`src/rtl/dmem_arbiter.sv`:
```
// Two-port arbiter/sequencer for the 64-word data memory: fixed priority to
// port 0 with a starvation override for port 1, IDLE -> ACCESS -> RESP per transaction.
module dmem_arbiter #(
  parameter int unsigned DATA_W     = 32,
  parameter int unsigned ADDR_W     = 32,
  parameter int unsigned STARVE_MAX = 4
) (
  input  logic              clk,
  input  logic              reset_n,
  input  logic              m0_req,
  input  logic              m0_we,
  input  logic [ADDR_W-1:0] m0_addr,
  input  logic [DATA_W-1:0] m0_wdata,
  output logic              m0_ack,
  output logic              m0_err,
  output logic [DATA_W-1:0] m0_rdata,
  input  logic              m1_req,
  input  logic              m1_we,
  input  logic [ADDR_W-1:0] m1_addr,
  input  logic [DATA_W-1:0] m1_wdata,
  output logic              m1_ack,
  output logic              m1_err,
  output logic [DATA_W-1:0] m1_rdata,
  output logic              mem_read,
  output logic              mem_write,
  output logic [ADDR_W-1:0] mem_addr,
  output logic [DATA_W-1:0] mem_wdata,
  input  logic [DATA_W-1:0] mem_rdata
);

  typedef enum logic [1:0] {IDLE, ACCESS, RESP} state_e;

  localparam logic [3:0] STARVE_LIM = 4'(STARVE_MAX);

  state_e              state_q, state_d;
  logic                win_q, win_d;
  logic                we_q, we_d;
  logic                err_q, err_d;
  logic [3:0]          starve_q, starve_d;
  logic                ack0_q, ack0_d, ack1_q, ack1_d;
  logic                aerr0_q, aerr0_d, aerr1_q, aerr1_d;
  logic [DATA_W-1:0]   rdata0_q, rdata0_d, rdata1_q, rdata1_d;
  logic                mrd_q, mrd_d, mwr_q, mwr_d;
  logic [ADDR_W-1:0]   maddr_q, maddr_d;
  logic [DATA_W-1:0]   mwdata_q, mwdata_d;

  logic                grant1;
  logic                sel_we;
  logic [ADDR_W-1:0]   sel_addr;
  logic [DATA_W-1:0]   sel_wdata;
  logic                sel_bad;
  logic [DATA_W-1:0]   cap_data;

  assign grant1    = m1_req && (!m0_req || (starve_q == STARVE_LIM));
  assign sel_we    = grant1 ? m1_we    : m0_we;
  assign sel_addr  = grant1 ? m1_addr  : m0_addr;
  assign sel_wdata = grant1 ? m1_wdata : m0_wdata;
  assign sel_bad   = (sel_addr[1:0] != 2'b00) || (|sel_addr[ADDR_W-1:8]);
  assign cap_data  = (!we_q && !err_q) ? mem_rdata : '0;

  always_comb begin
    state_d  = state_q;
    win_d    = win_q;
    we_d     = we_q;
    err_d    = err_q;
    starve_d = starve_q;
    ack0_d   = 1'b0;
    ack1_d   = 1'b0;
    aerr0_d  = 1'b0;
    aerr1_d  = 1'b0;
    rdata0_d = rdata0_q;
    rdata1_d = rdata1_q;
    mrd_d    = 1'b0;
    mwr_d    = 1'b0;
    maddr_d  = '0;
    mwdata_d = '0;
    unique case (state_q)
      IDLE: begin
        if (m0_req || m1_req) begin
          win_d    = grant1;
          we_d     = sel_we;
          err_d    = sel_bad;
          maddr_d  = sel_addr;
          mwdata_d = sel_wdata;
          mrd_d    = !sel_we && !sel_bad;
          mwr_d    = sel_we && !sel_bad;
          state_d  = ACCESS;
        end
        // Counter only moves in IDLE: cleared on a port-1 grant or idle port 1.
        if (grant1 || !m1_req)
          starve_d = '0;
        else if (starve_q != STARVE_LIM)
          starve_d = starve_q + 4'd1;
      end
      ACCESS: begin
        state_d = RESP;
        if (win_q) begin
          ack1_d   = 1'b1;
          aerr1_d  = err_q;
          rdata1_d = cap_data;
        end else begin
          ack0_d   = 1'b1;
          aerr0_d  = err_q;
          rdata0_d = cap_data;
        end
      end
      RESP:    state_d = IDLE;
      default: state_d = IDLE;
    endcase
  end

  always_ff @(posedge clk or negedge reset_n) begin
    if (!reset_n) begin
      state_q  <= IDLE;
      win_q    <= 1'b0;
      we_q     <= 1'b0;
      err_q    <= 1'b0;
      starve_q <= '0;
      ack0_q   <= 1'b0;
      ack1_q   <= 1'b0;
      aerr0_q  <= 1'b0;
      aerr1_q  <= 1'b0;
      rdata0_q <= '0;
      rdata1_q <= '0;
      mrd_q    <= 1'b0;
      mwr_q    <= 1'b0;
      maddr_q  <= '0;
      mwdata_q <= '0;
    end else begin
      state_q  <= state_d;
      win_q    <= win_d;
      we_q     <= we_d;
      err_q    <= err_d;
      starve_q <= starve_d;
      ack0_q   <= ack0_d;
      ack1_q   <= ack1_d;
      aerr0_q  <= aerr0_d;
      aerr1_q  <= aerr1_d;
      rdata0_q <= rdata0_d;
      rdata1_q <= rdata1_d;
      mrd_q    <= mrd_d;
      mwr_q    <= mwr_d;
      maddr_q  <= maddr_d;
      mwdata_q <= mwdata_d;
    end
  end

  assign m0_ack    = ack0_q;
  assign m0_err    = aerr0_q;
  assign m0_rdata  = rdata0_q;
  assign m1_ack    = ack1_q;
  assign m1_err    = aerr1_q;
  assign m1_rdata  = rdata1_q;
  assign mem_read  = mrd_q;
  assign mem_write = mwr_q;
  assign mem_addr  = maddr_q;
  assign mem_wdata = mwdata_q;

endmodule

```
`config.mk`:
```
export PLATFORM = asap7
export DESIGN_NAME = dmem_arbiter
export DESIGN_NICKNAME = d
export VERILOG_FILES = /design/src/rtl/dmem_arbiter.sv
export SDC_FILE = /design/constraint.sdc
export NUM_CORES = 1
export LEC_CHECK = 0
export BUFFER_PORTS_ARGS = -buffer_cell BUFx2_ASAP7_75t_R
export CORE_MARGIN = 1.2
export CORE_UTILIZATION = 45
export CORNER = WC
export DETAILED_ROUTE_END_ITERATION = 8
export PLACE_DENSITY = 0.81
export SYNTH_ARGS = -nofsm -noshare
export SYNTH_HDL_FRONTEND = slang
export SYNTH_SLANG_ARGS = --single-unit
```
`constraint.sdc`:
```
# times in ps, capacitances in fF
create_clock -name clk -period 450 [get_ports clk]
set_clock_uncertainty 10 [all_clocks]
set_input_delay 22.5 -clock clk [delete_from_list [all_inputs] [get_ports clk]]
set_output_delay 22.5 -clock clk [all_outputs]
set_load 3 [all_outputs]
```
# Word level (Yosys, flattened, before mapping)
# Cells that the tools add are included.
# Widths: inputs -> output; s select.
word_totals:
  reg_bits: 143
  latchBits: 0
  ram_bits: 0
  mem_bits_ro: 0
  input_bits: 166
  out_inout_bits: 134
  elab_cells: 67
  mem_count: 0
op_classes:
  n_addsub: 1
  mul: 0
  div_mod_pow: 0
  n_lt_le_gt_ge: 0
  eq_ne: 4
  n_shift: 0
  muxes: 24
  bitwise: 1
  n_reduce_logical: 22
ops:
  columns: ["operator", "n"]
  rows:
  - ["$mux 32", 7]
  - ["$reduce_or 24->1", 1]
  - ["$mux 1", 13]
  - ["$mux 4", 2]
  - ["$reduce_and 2->1", 4]
  - ["$logic_not 1->1", 6]
  - ["$add 4x1->4 const B", 1]
  - ["$eq 4x3->1 const B", 1]
  - ["$logic_and 1x1->1", 4]
  - ["$logic_or 1x1->1", 4]
  - ["$ne 4x3->1 const B", 1]
  - ["$pmux 2 s2", 1]
  - ["$reduce_bool 2->1", 2]
  - ["$eq 2x1->1 const B", 1]
  - ["$logic_not 2->1", 1]
  - ["$mux 2", 1]
  - ["$ne 2x2->1 const B", 1]
  - ["$not 1->1", 1]

# Logic depth before layout (Yosys ltp)
# Gate-level depths: netlist of the first run.
logic_depth:
  depth_word: 10
  ltp_mapped: 8
  ltp_nobuf: 5

# Least setup slack after synthesis of the first run
# Ideal clock, no wire load.
synth_timing:
  path_kind: "register -> register"
  from: "reg starve_q[0]"
  to: "reg mrd_q, in the netlist mem_read"
  setup_ps: 35.2
  arrival_time_ps: 349.8
  required_ps: 404.8
  path_slack_ps: 55.0
  path_stages_with_launch: 8
  path_buffers: 2
  synth_period_minus_slack_ps: 395.0
  path_cell_list: "DFFASRHQNx1 BUFx6f AND2x4 AO31x2 BUFx6f AO21x1 AOI221x1 AND3x2"
synth_between:
  elab_chain_len: 10
  word_cells_on_any_way: 13
  cone_classes: "1 x eq/ne; 4 x mux; 8 x reduce/logical"
synth_rtl:
  columns: ["element", "line", "source"]
  rows:
  - ["from (decl)", "39", "logic [3:0] starve_q, starve_d;"]
  - ["from (signal assigned)", "134", "starve_q <= starve_d;"]
  - ["$eq 4x3->1 *", "54", "assign grant1 = m1_req && (!m0_req || (starve_q == STARVE_LIM));"]
  - ["$logic_or 1x1->1 *", "54", null]
  - ["$logic_and 1x1->1 *", "54", null]
  - ["$mux 32", "56", "assign sel_addr = grant1 ? m1_addr : m0_addr;"]
  - ["$reduce_or 24->1 or $reduce_bool 2->1 (tied branches)", "58", "assign sel_bad = (sel_addr[1:0] != 2'b00) || (|sel_addr[ADDR_W-1:8]);"]
  - ["$logic_or 1x1->1", "58", null]
  - ["$logic_not 1->1", "85", "mrd_d = !sel_we && !sel_bad;"]
  - ["$logic_and 1x1->1 *", "85", null]
  - ["$mux 1 *", "79", "if (m0_req || m1_req) begin"]
  - ["$mux 1 *", "77", "unique case (state_q)"]
  - ["via mrd_d", "43", "logic mrd_q, mrd_d, mwr_q, mwr_d;"]
  - ["to (signal assigned)", "141", "mrd_q <= mrd_d;"]
  - ["to (decl)", "43", null]
# The timed path passes the listed nets; every way through them passes the cells marked *.
# A chain may end at the register's enable or synchronous reset.

# Worst setup path after layout of the first run
layout_timing:
  from: "reg starve_q[2]"
  to: "reg maddr_q[29], in the netlist mem_addr[29]"
layout_between:
  elab_chain_len: 6
layout_rtl:
  columns: ["element", "line", "source"]
  rows:
  - ["$eq 4x3->1", "54", null]
  - ["$logic_or 1x1->1", "54", null]
  - ["$logic_and 1x1->1", "54", null]
  - ["$mux 32", "56", null]
  - ["$mux 32", "79", null]
  - ["$mux 32", "77", null]
  - ["via maddr_d[29]", "44", "logic [ADDR_W-1:0] maddr_q, maddr_d;"]
  - ["to (signal assigned)", "143", "maddr_q <= maddr_d;"]
  - ["to (decl)", "44", null]
# The timed path passes the listed nets, and every way through them passes these cells.

==> results of run 1 <==
[layer usage]
layer  wire length (um)  up-vias  track usage, %
M1                    -     4035               -
M2                 1090     5761            23.0
M3                 1880     1335            23.8
M4                  668      206            7.46
M5                  197        2            3.65
M6                    0        0               0
M7                    0        -               0
[where the power goes]
part	total, uW	internal [uW]	switching [uW]
sequential	284	264	19.5
clock	284	161	123
combinational	413	184	226
total	981	610	369
[path summary, 6_finish.rpt]
path                                          from                       end  cells after the start
max reg2reg                starve_q[2]$_DFFE_PN0P_    mem_addr[29]$_DFF_PN0_                      7
max in group asynchronous                  reset_n          m0_err$_DFF_PN0_                      7
min                                   m0_wdata[17]   mem_wdata[17]$_DFF_PN0_                      5
min reg2reg                      err_q$_DFFE_PN0P_         err_q$_DFFE_PN0P_                      1
min in group asynchronous                  reset_n  m0_rdata[17]$_DFFE_PN0P_                      6
max                        starve_q[2]$_DFFE_PN0P_    mem_addr[29]$_DFF_PN0_                      7
[cells in the mapped netlist, drive strengths merged]
cell type and instances:
AO31 1, AO21 75, OA21 65, AOI21 1
OA31 1, DFFASRHQN 143, INV 144, TIEHI 1
OR5 2, OR4 13, AOI22 2, OAI21 1
AND4 1, OR3 4, NAND2 4, AO22 1
NOR2 65, AOI221 1, AND3 101, AND2 72
AO32 2, BUF 53
[sequential cells by signal, summed over array words and instances (netlist names)]
name and flops:
state_q 2, mem_wdata 32, win_q 1, m0_rdata 32, mem_read 1, mem_addr 32, m1_ack 1, m0_ack 1
starve_q 4, m1_rdata 32, mem_write 1, m1_err 1, m0_err 1, we_q 1, err_q 1
[cell families (layout without fill, tap and decap cells)]
logic type	Yosys count	in the layout
flip-flops	143	143
buffers and inverters	197	971
other	1	143
AND/OR/NAND/NOR	262	262
AO/OA/AOI/OAI	150	150
[worst min-delay path, cell delays in order]
cell,delay [ps]
BUFx2_ASAP7_75t_R,23
BUFx2_ASAP7_75t_R,28
AND2x4_ASAP7_75t_R,27
OA21x2_ASAP7_75t_R,33
BUFx2_ASAP7_75t_R,26
[metrics by stage]
stage                     area (um^2)  cells  total power, uW  TNS (ps)
after floorplan                   111    895              527         0
after global placement            135   1282              618         0
final                             174   1781              981     -16.2
after CTS                         159   1579              936         0
after global routing              174   1781             1010     -37.9
after detailed placement          135   1282              620         0
[cell type report]
type	count	area (um^2)	area share, %
Inverter	144	6.31	3.63
Tie cell	143	6.25	3.60
Multi-Input combinational cell	412	39.8	22.9
Timing Repair Buffer	795	58.9	33.9
Tap cell	112	3.27	1.88
Clock inverter	10	0.919	0.528
Clock buffer	22	4.23	2.43
Sequential cell	143	54.2	31.2
[what timing repair did]
action / CTS / global route
hold endpoints to repair: 214 / 68
setup buffers: 0 / 1
setup endpoints to repair: 0 / 21
hold buffers: 265 / 201
==> out/metrics.yaml, run 1 <==
wl_cell_um: 2.15
ctsLongestPathBuffers: 2
chipHeight_um: 17.7
gp_congestion: 0.562
io_buffer_count: 299
worst-endpoint-required_ps: 528
place_worst_setup_slack_ps: 28.1
yosysWarningCount: 1
floorplan.rows: 56
drt.antenna.violating_nets: 0
report.final.setup_viol: 3
cts_inserted_buffers: 17
compound_gate_portion_of_the_synthesized_area_pct: 14.0
nets: 1822
layout.core_utilization_pct: 75.5
cp_common_cell: "BUFx2_ASAP7_75t_R"
routed_via_density: 6.37
relSlewSlack_pct: 39.0
io-pin-count: 300
drt_iter0_drc: 242
routed_wl_mm: 3.84
leakage_dissipation_uw: 2.13
path_delay_family: "buffers and inverters"
timing.final.hold_violations: 0
fin_hold_ws_ps: 6.77
worst_ep_arrival_time_ps: 537
drive_gt1_share_pct: 58.1
post_synth_num_cell_types: 28
combinational_family_with_the_most_area_after_synthesis: "simple AND/OR/NAND/NOR gates"
period_needed_ps: 458
cts_root_buf: "BUFx4_ASAP7_75t_R"
hold_class: "input pin to flip-flop"
report.final.slew_viol_count: 0
yosysSeqAreaShare_pct: 51.6
critical_path.startpoint_type: "flip-flop"
syn_to_final_growth_pct: 65.3
globalRouteTotalUtil_pct: 11.8
yosys.area_share.adder_pct: 0
min_period_over_period_pct: 102
critPathMaxStageDelay_ps: 97
floorplan.initialDensity_pct: 45.7
numClockSinks: 143
max-cap-violations: 0
yosys.area.top_type_share_pct: 51.6
vdd_ir_max_uv: 3310
synth_cells: 753
syn_area_um2: 105
run_status: "finished, violations left"
grt_pass1_wl_mm: 4.83
die_area_um2: 313
vias: 11339
detailedPlacementHpwl_mm: 2.03
timing.setup.critical_path_class: "flip-flop to flip-flop"
tritoncts: "built"
synth.largest_area_cell: "DFFASRHQNx1_ASAP7_75t_R"
postSynthAreaPerCell_um2: 0.140
power_density_mw_per_mm2: 5650
grt_start_max_net_pins: 77
drt_drc_violations_left: 0
setup.reg_to_reg.worst_slack_ps: -8
clk_latency_ps: 122
final_cell_mix: "BUFx2_ASAP7_75t_R, INVx1_ASAP7_75t_R, DFFASRHQNx1_ASAP7_75t_R, TIEHIx1_ASAP7_75t_R, AND3x1_ASAP7_75t_R"
first_global_vias: 9539
synth_xor_xnor_area_share_pct: 0
worst-path-max-fanout: 22
setup.worst_path.end_class: "flip-flop"
ff_latch_count_synth: 143
max_clock_freq_mhz: 2180
crit_path_cell_trace: "INVx1 > AO31x2 > BUFx6f > BUFx2 > AND3x1 > BUFx2 > OA21x2"
htree_num_levels: 4
clk_pin_slew_ps: 23
core_region_area_um2: 230
die_width_um: 17.7
synth.top_cells.by_area: "DFFASRHQNx1_ASAP7_75t_R, AND3x1_ASAP7_75t_R, OA21x2_ASAP7_75t_R, AO21x1_ASAP7_75t_R, INVx1_ASAP7_75t_R"
layout_setup_ws_ps: -8.13
drt_pre_antenna_iters: 4
synth_simple_gate_area_share_pct: 23.8
antenna-diode-count: 0
grt_remaining_overflow: 0
violations_in_the_final_reports: "negative setup slack"
critical-path-slowest-cell: "DFFASRHQNx1_ASAP7_75t_R"
mostFrequentLayoutCell: "BUFx2_ASAP7_75t_R"
layout.filler_cells: 854
max_slew.worst_pin.slew_ps: 195
cp_num_buf_inv: 4
(Power assumes the default switching activity.)
==> run 2, diff against run 1 <==
--- a/config.mk
+++ b/config.mk
@@ -10,7 +10,8 @@
 export CORE_UTILIZATION = 45
 export CORNER = WC
 export DETAILED_ROUTE_END_ITERATION = 8
-export PLACE_DENSITY = 0.81
+export PLACE_DENSITY = 0.8
+export SETUP_SLACK_MARGIN = 40.0
 export SYNTH_ARGS = -nofsm -noshare
 export SYNTH_HDL_FRONTEND = slang
 export SYNTH_SLANG_ARGS = --single-unit
==> out/metrics.yaml, run 2 (synthesis results as in run 1) <==
grt_setup_unrepaired: "true"
vias: 11454  # was 11339
min_period_over_period_pct: 91.7  # was 102%
htree_num_levels: 4  # unchanged
worst_reg2reg_path_depth: 6  # was 7
grt_pass1_wl_mm: 4.85  # was 4.83 mm
cts_inserted_buffers: 17  # unchanged
worst-endpoint-required_ps: 528  # about the same
core_region_area_um2: 230  # unchanged
io-pin-count: 300  # unchanged
max_clock_freq_mhz: 2420  # was 2180 MHz
report.final.setup_viol: 0  # was 3
wl_cell_um: 2.18  # was 2.15 um
vdd_ir_max_uv: 2600  # was 3310 uV
setup.worst_path.end_class: "flip-flop"  # unchanged
holdPathStages: 5  # unchanged
drive_gt1_share_pct: 58.5  # was 58.1%
run_status: "completed"  # was finished, violations left
grt_remaining_overflow: 0  # unchanged
report.final.slew_viol_count: 0  # unchanged
dp_cells: 1280  # was 1282
power_density_mw_per_mm2: 5480  # was 5650 mW/mm^2
cts_root_buf: "BUFx4_ASAP7_75t_R"  # unchanged
layout.filler_cells: 835  # was 854
fin_hold_ws_ps: 8.65  # was 6.77 ps
floorplan.rows: 56  # unchanged
reg2reg_to: "mem_addr[20]$_DFF_PN0_"  # was mem_addr[29]$_DFF_PN0_
critical_path.startpoint_type: "flip-flop"  # unchanged
design_power_total_uw: 958  # was 981 uW
grt_start_max_net_pins: 83  # was 77
postCtsSetupRepairBufs: 0  # unchanged
max_slew.worst_pin.slew_ps: 203  # was 195 ps
hold_path_end: "mem_addr[21]$_DFF_PN0_"  # was mem_wdata[17]$_DFF_PN0_
period_needed_ps: 413  # was 458 ps
ctsLongestPathBuffers: 2  # unchanged
numClockSinks: 143  # unchanged
r2r-start: "starve_q[3]$_DFFE_PN0P_"  # was starve_q[2]$_DFFE_PN0P_
timing.final.hold_violations: 0  # unchanged
crit_path_cell_trace: "AND2x4 > AO31x2 > NAND2x2 > BUFx3 > AO22x1 > AND2x2"  # was INVx1 > AO31x2 > BUFx6f > BUFx2 > AND3x1 > BUFx2 > OA21x2
relSlewSlack_pct: 36.7  # was 39.0%
globalRouteTotalUtil_pct: 11.9  # was 11.8%
drt_drc_violations_left: 0  # unchanged
max-cap-violations: 0  # unchanged
critical-path-slowest-cell: "DFFASRHQNx1_ASAP7_75t_R"  # unchanged
antenna-diode-count: 0  # unchanged
io_buffer_count: 299  # unchanged
drt_iter0_drc: 233  # was 242
drt.antenna.violating_nets: 0  # unchanged
clk_latency_ps: 123  # was 122 ps
gp_congestion: 0.570  # was 0.562
die_width_um: 17.7  # unchanged
timing.setup.critical_path_class: "flip-flop to flip-flop"  # unchanged
final_cell_count_no_fill: 1793  # was 1781
final_cell_mix: "BUFx2_ASAP7_75t_R, DFFASRHQNx1_ASAP7_75t_R, TIEHIx1_ASAP7_75t_R"  # was BUFx2_ASAP7_75t_R, INVx1_ASAP7_75t_R, DFFASRHQNx1_ASAP7_75t_R, TIEHIx1_ASAP7_75t_R, AND3x1_ASAP7_75t_R
hold_class: "input pin to flip-flop"  # unchanged
final-seq-area_um2: 54.2  # unchanged
critPathMaxStageDelay_ps: 100  # was 97 ps
leakage_dissipation_uw: 2.09  # was 2.13 uW
drt_pre_antenna_iters: 4  # unchanged
first_global_vias: 9405  # was 9539
multi_input_area_um2: 39.8  # unchanged
setup.reg_to_reg.worst_slack_ps: 37  # was -8 ps
setup-tns-final_ps: 0  # was -16.2 ps
syn_to_final_growth_pct: 66.3  # was 65.3%
hold_path_startpoint: "m0_addr[21]"  # was m0_wdata[17]
chipHeight_um: 17.7  # unchanged
worst-path-max-fanout: 17  # was 22
clk_pin_slew_ps: 27  # was 23 ps
worst_ep_arrival_time_ps: 491  # was 537 ps
tritoncts: "built"  # unchanged
die_area_um2: 313  # unchanged
detailedPlacementHpwl_mm: 2.04  # was 2.03 mm
nets: 1836  # was 1822
mostFrequentLayoutCell: "BUFx2_ASAP7_75t_R"  # unchanged
routed_via_density: 6.39  # was 6.37
floorplan.initialDensity_pct: 45.7  # unchanged
routed_wl_mm: 3.91  # was 3.84 mm
layout.core_utilization_pct: 75.9  # was 75.5%
run 2: cell count changes in the layout (fill, tap and decap cells not counted), moves of 2 or more:
cell	change
BUFx10_ASAP7_75t_R	-2
BUFx12f_ASAP7_75t_R	+2
BUFx2_ASAP7_75t_R	+14
BUFx3_ASAP7_75t_R	-2
run 2: power breakdown:
| part | internal (uW) | switching (uW) |
|---|---|---|
| Clock | 146 | 125 |
| Sequential | 264 | 20.5 |
| Combinational | 176 | 224 |
| Total | 586 | 369 |
run 2: repair_timing:
item	4_1_cts	5_1_grt
endpoints found under the hold margin	219	72
hold buffers	264	219
setup endpoints to repair	45	55
pin swaps	0	0
run 2: worst max path at each step:
stage | from | endpoint | cells after the start
after floorplan | starve_q[0]$_DFFE_PN0P_ | mem_read$_DFF_PN0_ | 7
after CTS | starve_q[2]$_DFFE_PN0P_ | mem_wdata[12]$_DFF_PN0_ | 6
final | starve_q[3]$_DFFE_PN0P_ | mem_addr[20]$_DFF_PN0_ | 6
after global routing | state_q[1]$_DFFE_PN0P_ | err_q$_DFFE_PN0P_ | 5
after global placement | starve_q[2]$_DFFE_PN0P_ | mem_wdata[10]$_DFF_PN0_ | 6
after detailed placement | starve_q[2]$_DFFE_PN0P_ | mem_wdata[9]$_DFF_PN0_ | 6
run 2: per-stage QoR:
step	area (um^2)	setup slack, ps
2_1_floorplan	111	55.0
5_1_grt	175	29.5
4_1_cts	158	34.5
6_report	175	37.2
3_3_place_gp	134	29.2
3_5_place_dp	134	26.5
run 2: layer usage:
metal	part of all wire [%]	GRT usage, %	routed length [um]	up-vias
M7	0	0	0	-
M6	0	0	0	0
M5	4.0	3.29	158	2
M4	18	6.75	710	191
M3	49	24.3	1930	1453
M2	28	24.0	1110	5747
M1	-	-	-	4061
run 2: layout make-up:
type                            count  area share, %
Clock inverter                     11          0.592
Clock buffer                       19           2.14
Timing Repair Buffer              809           34.4
Multi-Input combinational cell    412           22.7
Tie cell                          143           3.58
Sequential cell                   143           31.0
Tap cell                          112           1.87
Inverter                          144           3.62
run 2: critical path, delay by kind of cell, from the launching register on:
family          cells  cell delay, ps
compound gates      2              94
flops               1             100
simple gates        3             105
buf+inv             1              68
==> run 3, diff against run 2 <==
--- a/config.mk
+++ b/config.mk
@@ -7,10 +7,10 @@
 export LEC_CHECK = 0
 export BUFFER_PORTS_ARGS = -buffer_cell BUFx2_ASAP7_75t_R
 export CORE_MARGIN = 1.2
-export CORE_UTILIZATION = 45
+export CORE_UTILIZATION = 50
 export CORNER = WC
 export DETAILED_ROUTE_END_ITERATION = 8
-export PLACE_DENSITY = 0.8
+export PLACE_DENSITY = 0.86
 export SETUP_SLACK_MARGIN = 40.0
 export SYNTH_ARGS = -nofsm -noshare
 export SYNTH_HDL_FRONTEND = slang
==> constraint.sdc (replaced) <==
# times in ps, capacitances in fF
create_clock -name clk -period 395 [get_ports clk]
set_clock_uncertainty 10 [all_clocks]
set_input_delay 19.75 -clock clk [delete_from_list [all_inputs] [get_ports clk]]
set_output_delay 19.75 -clock clk [all_outputs]
set_load 3 [all_outputs]
==> out/metrics.yaml, run 3 (synthesis results as in run 1) <==
min_period_over_period_pct: 105  # was 91.7%
nets: 1854  # was 1836
detailedPlacementHpwl_mm: 2.01  # was 2.04 mm
worst_ep_arrival_time_ps: 502  # was 491 ps
critical-path-slowest-cell: "DFFASRHQNx1_ASAP7_75t_R"  # unchanged
chipHeight_um: 16.9  # was 17.7 um
ctsLongestPathBuffers: 2  # unchanged
first_global_vias: 9828  # was 9405
cts_root_buf: "BUFx4_ASAP7_75t_R"  # unchanged
routed_wl_mm: 4.42  # was 3.91 mm
die_area_um2: 286  # was 313 um^2
holdPathStages: 5  # unchanged
violations_in_the_final_reports: "negative setup slack"
max-cap-violations: 0  # unchanged
drt_drc_violations_left: 0  # unchanged
vias: 12182  # was 11454
report.final.slew_viol_count: 0  # unchanged
layout.filler_cells: 596  # was 835
final_cell_mix: "BUFx2_ASAP7_75t_R, DFFASRHQNx1_ASAP7_75t_R, TIEHIx1_ASAP7_75t_R"  # unchanged
numClockSinks: 143  # unchanged
vdd_ir_max_uv: 3890  # was 2600 uV
leakage_dissipation_uw: 2.15  # was 2.09 uW
drt.antenna.violating_nets: 0  # unchanged
syn_to_final_growth_pct: 69.0  # was 66.3%
gp_congestion: 0.575  # was 0.570
floorplan.rows: 53  # was 56
max_clock_freq_mhz: 2400  # was 2420 MHz
grt_pass1_wl_mm: 5.01  # was 4.85 mm
period_needed_ps: 416  # was 413 ps
worst-endpoint-required_ps: 481  # was 528 ps
report.final.setup_viol: 68  # was 0
setup.reg_to_reg.worst_slack_ps: -21  # was 37 ps
grt_setup_unrepaired: "true"  # unchanged
core_region_area_um2: 206  # was 230 um^2
place_worst_setup_slack_ps: -0.840  # was 26.5 ps
antenna-diode-count: 0  # unchanged
io-pin-count: 300  # unchanged
hold_class: "input pin to flip-flop"  # unchanged
drt_iter0_drc: 455  # was 233
relSlewSlack_pct: 35.4  # was 36.7%
setup.worst_path.end_class: "flip-flop"  # unchanged
grt_start_max_net_pins: 59  # was 83
r2r-start: "starve_q[3]$_DFFE_PN0P_"  # unchanged
timing.setup.critical_path_class: "flip-flop to flip-flop"  # unchanged
cts_inserted_buffers: 17  # unchanged
run_status: "finished, violations left"  # was completed
htree_num_levels: 4  # unchanged
power_density_mw_per_mm2: 6470  # was 5480 mW/mm^2
hold_path_end: "mem_addr[23]$_DFF_PN0_"  # was mem_addr[21]$_DFF_PN0_
die_width_um: 16.9  # was 17.7 um
worst_reg2reg_path_depth: 6  # unchanged
drive_gt1_share_pct: 59.2  # was 58.5%
clk_latency_ps: 130  # was 123 ps
io_buffer_count: 299  # unchanged
final-seq-area_um2: 54.2  # unchanged
timing.final.hold_violations: 0  # unchanged
globalRouteTotalUtil_pct: 13.7  # was 11.9%
reg2reg_to: "mem_addr[20]$_DFF_PN0_"  # unchanged
layout_setup_ws_ps: -21.2  # was 37.2 ps
drt_pre_antenna_iters: 4  # unchanged
tritoncts: "built"  # unchanged
wl_cell_um: 2.45  # was 2.18 um
worst-path-max-fanout: 14  # was 17
critPathMaxStageDelay_ps: 103  # was 100 ps
floorplan.initialDensity_pct: 51.0  # was 45.7%
mostFrequentLayoutCell: "BUFx2_ASAP7_75t_R"  # unchanged
critical_path.startpoint_type: "flip-flop"  # unchanged
max_slew.worst_pin.slew_ps: 207  # was 203 ps
crit_path_cell_trace: "AND2x4 > AO31x2 > NAND2x2 > BUFx6f > AO22x1 > AND2x2"  # was AND2x4 > AO31x2 > NAND2x2 > BUFx3 > AO22x1 > AND2x2
clk_pin_slew_ps: 25  # was 27 ps
hold_path_startpoint: "m0_addr[23]"  # was m0_addr[21]
grt_remaining_overflow: 0  # unchanged
setup-tns-final_ps: -804  # was 0 ps
multi_input_area_um2: 40.2  # was 39.8 um^2
routed_via_density: 6.74  # was 6.39
-- run 3: cell count changes in the layout (fill, tap and decap cells not counted), moves of 2 or more --
cell,before,now
AND2x2_ASAP7_75t_R,42,38
INVx5_ASAP7_75t_R,2,0
BUFx6f_ASAP7_75t_R,8,11
BUFx3_ASAP7_75t_R,5,10
AND3x1_ASAP7_75t_R,99,96
AND3x2_ASAP7_75t_R,2,4
BUFx10_ASAP7_75t_R,17,20
BUFx2_ASAP7_75t_R,791,797
AND2x4_ASAP7_75t_R,30,34
-- run 3: cell type report --
type | count | share of cell area, %
repair buffers | 827 | 35.1
well taps | 106 | 1.74
tie cells | 143 | 3.52
multi-input cells | 412 | 22.6
flip-flops and latches | 143 | 30.5
clock buffers | 22 | 2.36
inverters | 144 | 3.56
clock inverters | 10 | 0.632
-- run 3: metrics by stage --
step	hold slack, ps	cells	utilization (%)	area, um^2	power (uW)
after floorplan	-18.5	895	-	111	602
after global placement	33.5	1276	65.2	135	701
after detailed placement	33.2	1276	65.2	135	705
after CTS	-57.2	1576	77.5	160	1060
after global routing	1.02	1807	86.1	178	1170
final	4.29	1807	86.1	178	1150
-- run 3: layer usage --
| layer | routed length, um | share of wire [%] | up-vias | track usage, % |
|---|---|---|---|---|
| M7 | 0 | 0 | - | 0 |
| M6 | 5 | 0.11 | 0 | 0 |
| M5 | 262 | 5.9 | 7 | 4.21 |
| M4 | 895 | 20 | 286 | 7.44 |
| M3 | 2100 | 47 | 1641 | 28.9 |
| M2 | 1160 | 26 | 6149 | 26.6 |
| M1 | - | - | 4099 | - |
-- run 3: worst max-delay path by stage --
| stage | start | endpoint | slack, ps | cells after the start |
|---|---|---|---|---|
| 3_5_place_dp | starve_q[0]$_DFFE_PN0P_ | mem_read$_DFF_PN0_ | -0.8 | 6 |
| 5_1_grt | starve_q[3]$_DFFE_PN0P_ | mem_addr[20]$_DFF_PN0_ | -19 | 6 |
| 4_1_cts | starve_q[0]$_DFFE_PN0P_ | mem_addr[10]$_DFF_PN0_ | 7 | 6 |
| 3_3_place_gp | starve_q[0]$_DFFE_PN0P_ | mem_read$_DFF_PN0_ | 9 | 6 |
| 2_1_floorplan | starve_q[0]$_DFFE_PN0P_ | mem_addr[0]$_DFF_PN0_ | 1 | 8 |
| 6_report | starve_q[3]$_DFFE_PN0P_ | mem_addr[20]$_DFF_PN0_ | -21 | 6 |
-- run 3: timing repair --
action,in CTS,in global routing
endpoints found under the hold margin,253,67
endpoints found under the setup margin,120,133
gates cloned,0,2
setup buffers,4,3
hold buffers,264,226
pin swaps,3,4
-- run 3: where the power goes --
group          internal, uW  switching (uW)  total (uW)
registers               301            28.3         330
logic                   218             274         494
clock network           182             143         326
-- run 3: worst max-delay path: cells and delay by family, from the launching register on --
family | cells | cell delay [ps]
AO/OA/AOI/OAI | 2 | 90
buffers and inverters | 1 | 52
flip-flops | 1 | 103
AND/OR/NAND/NOR | 3 | 123
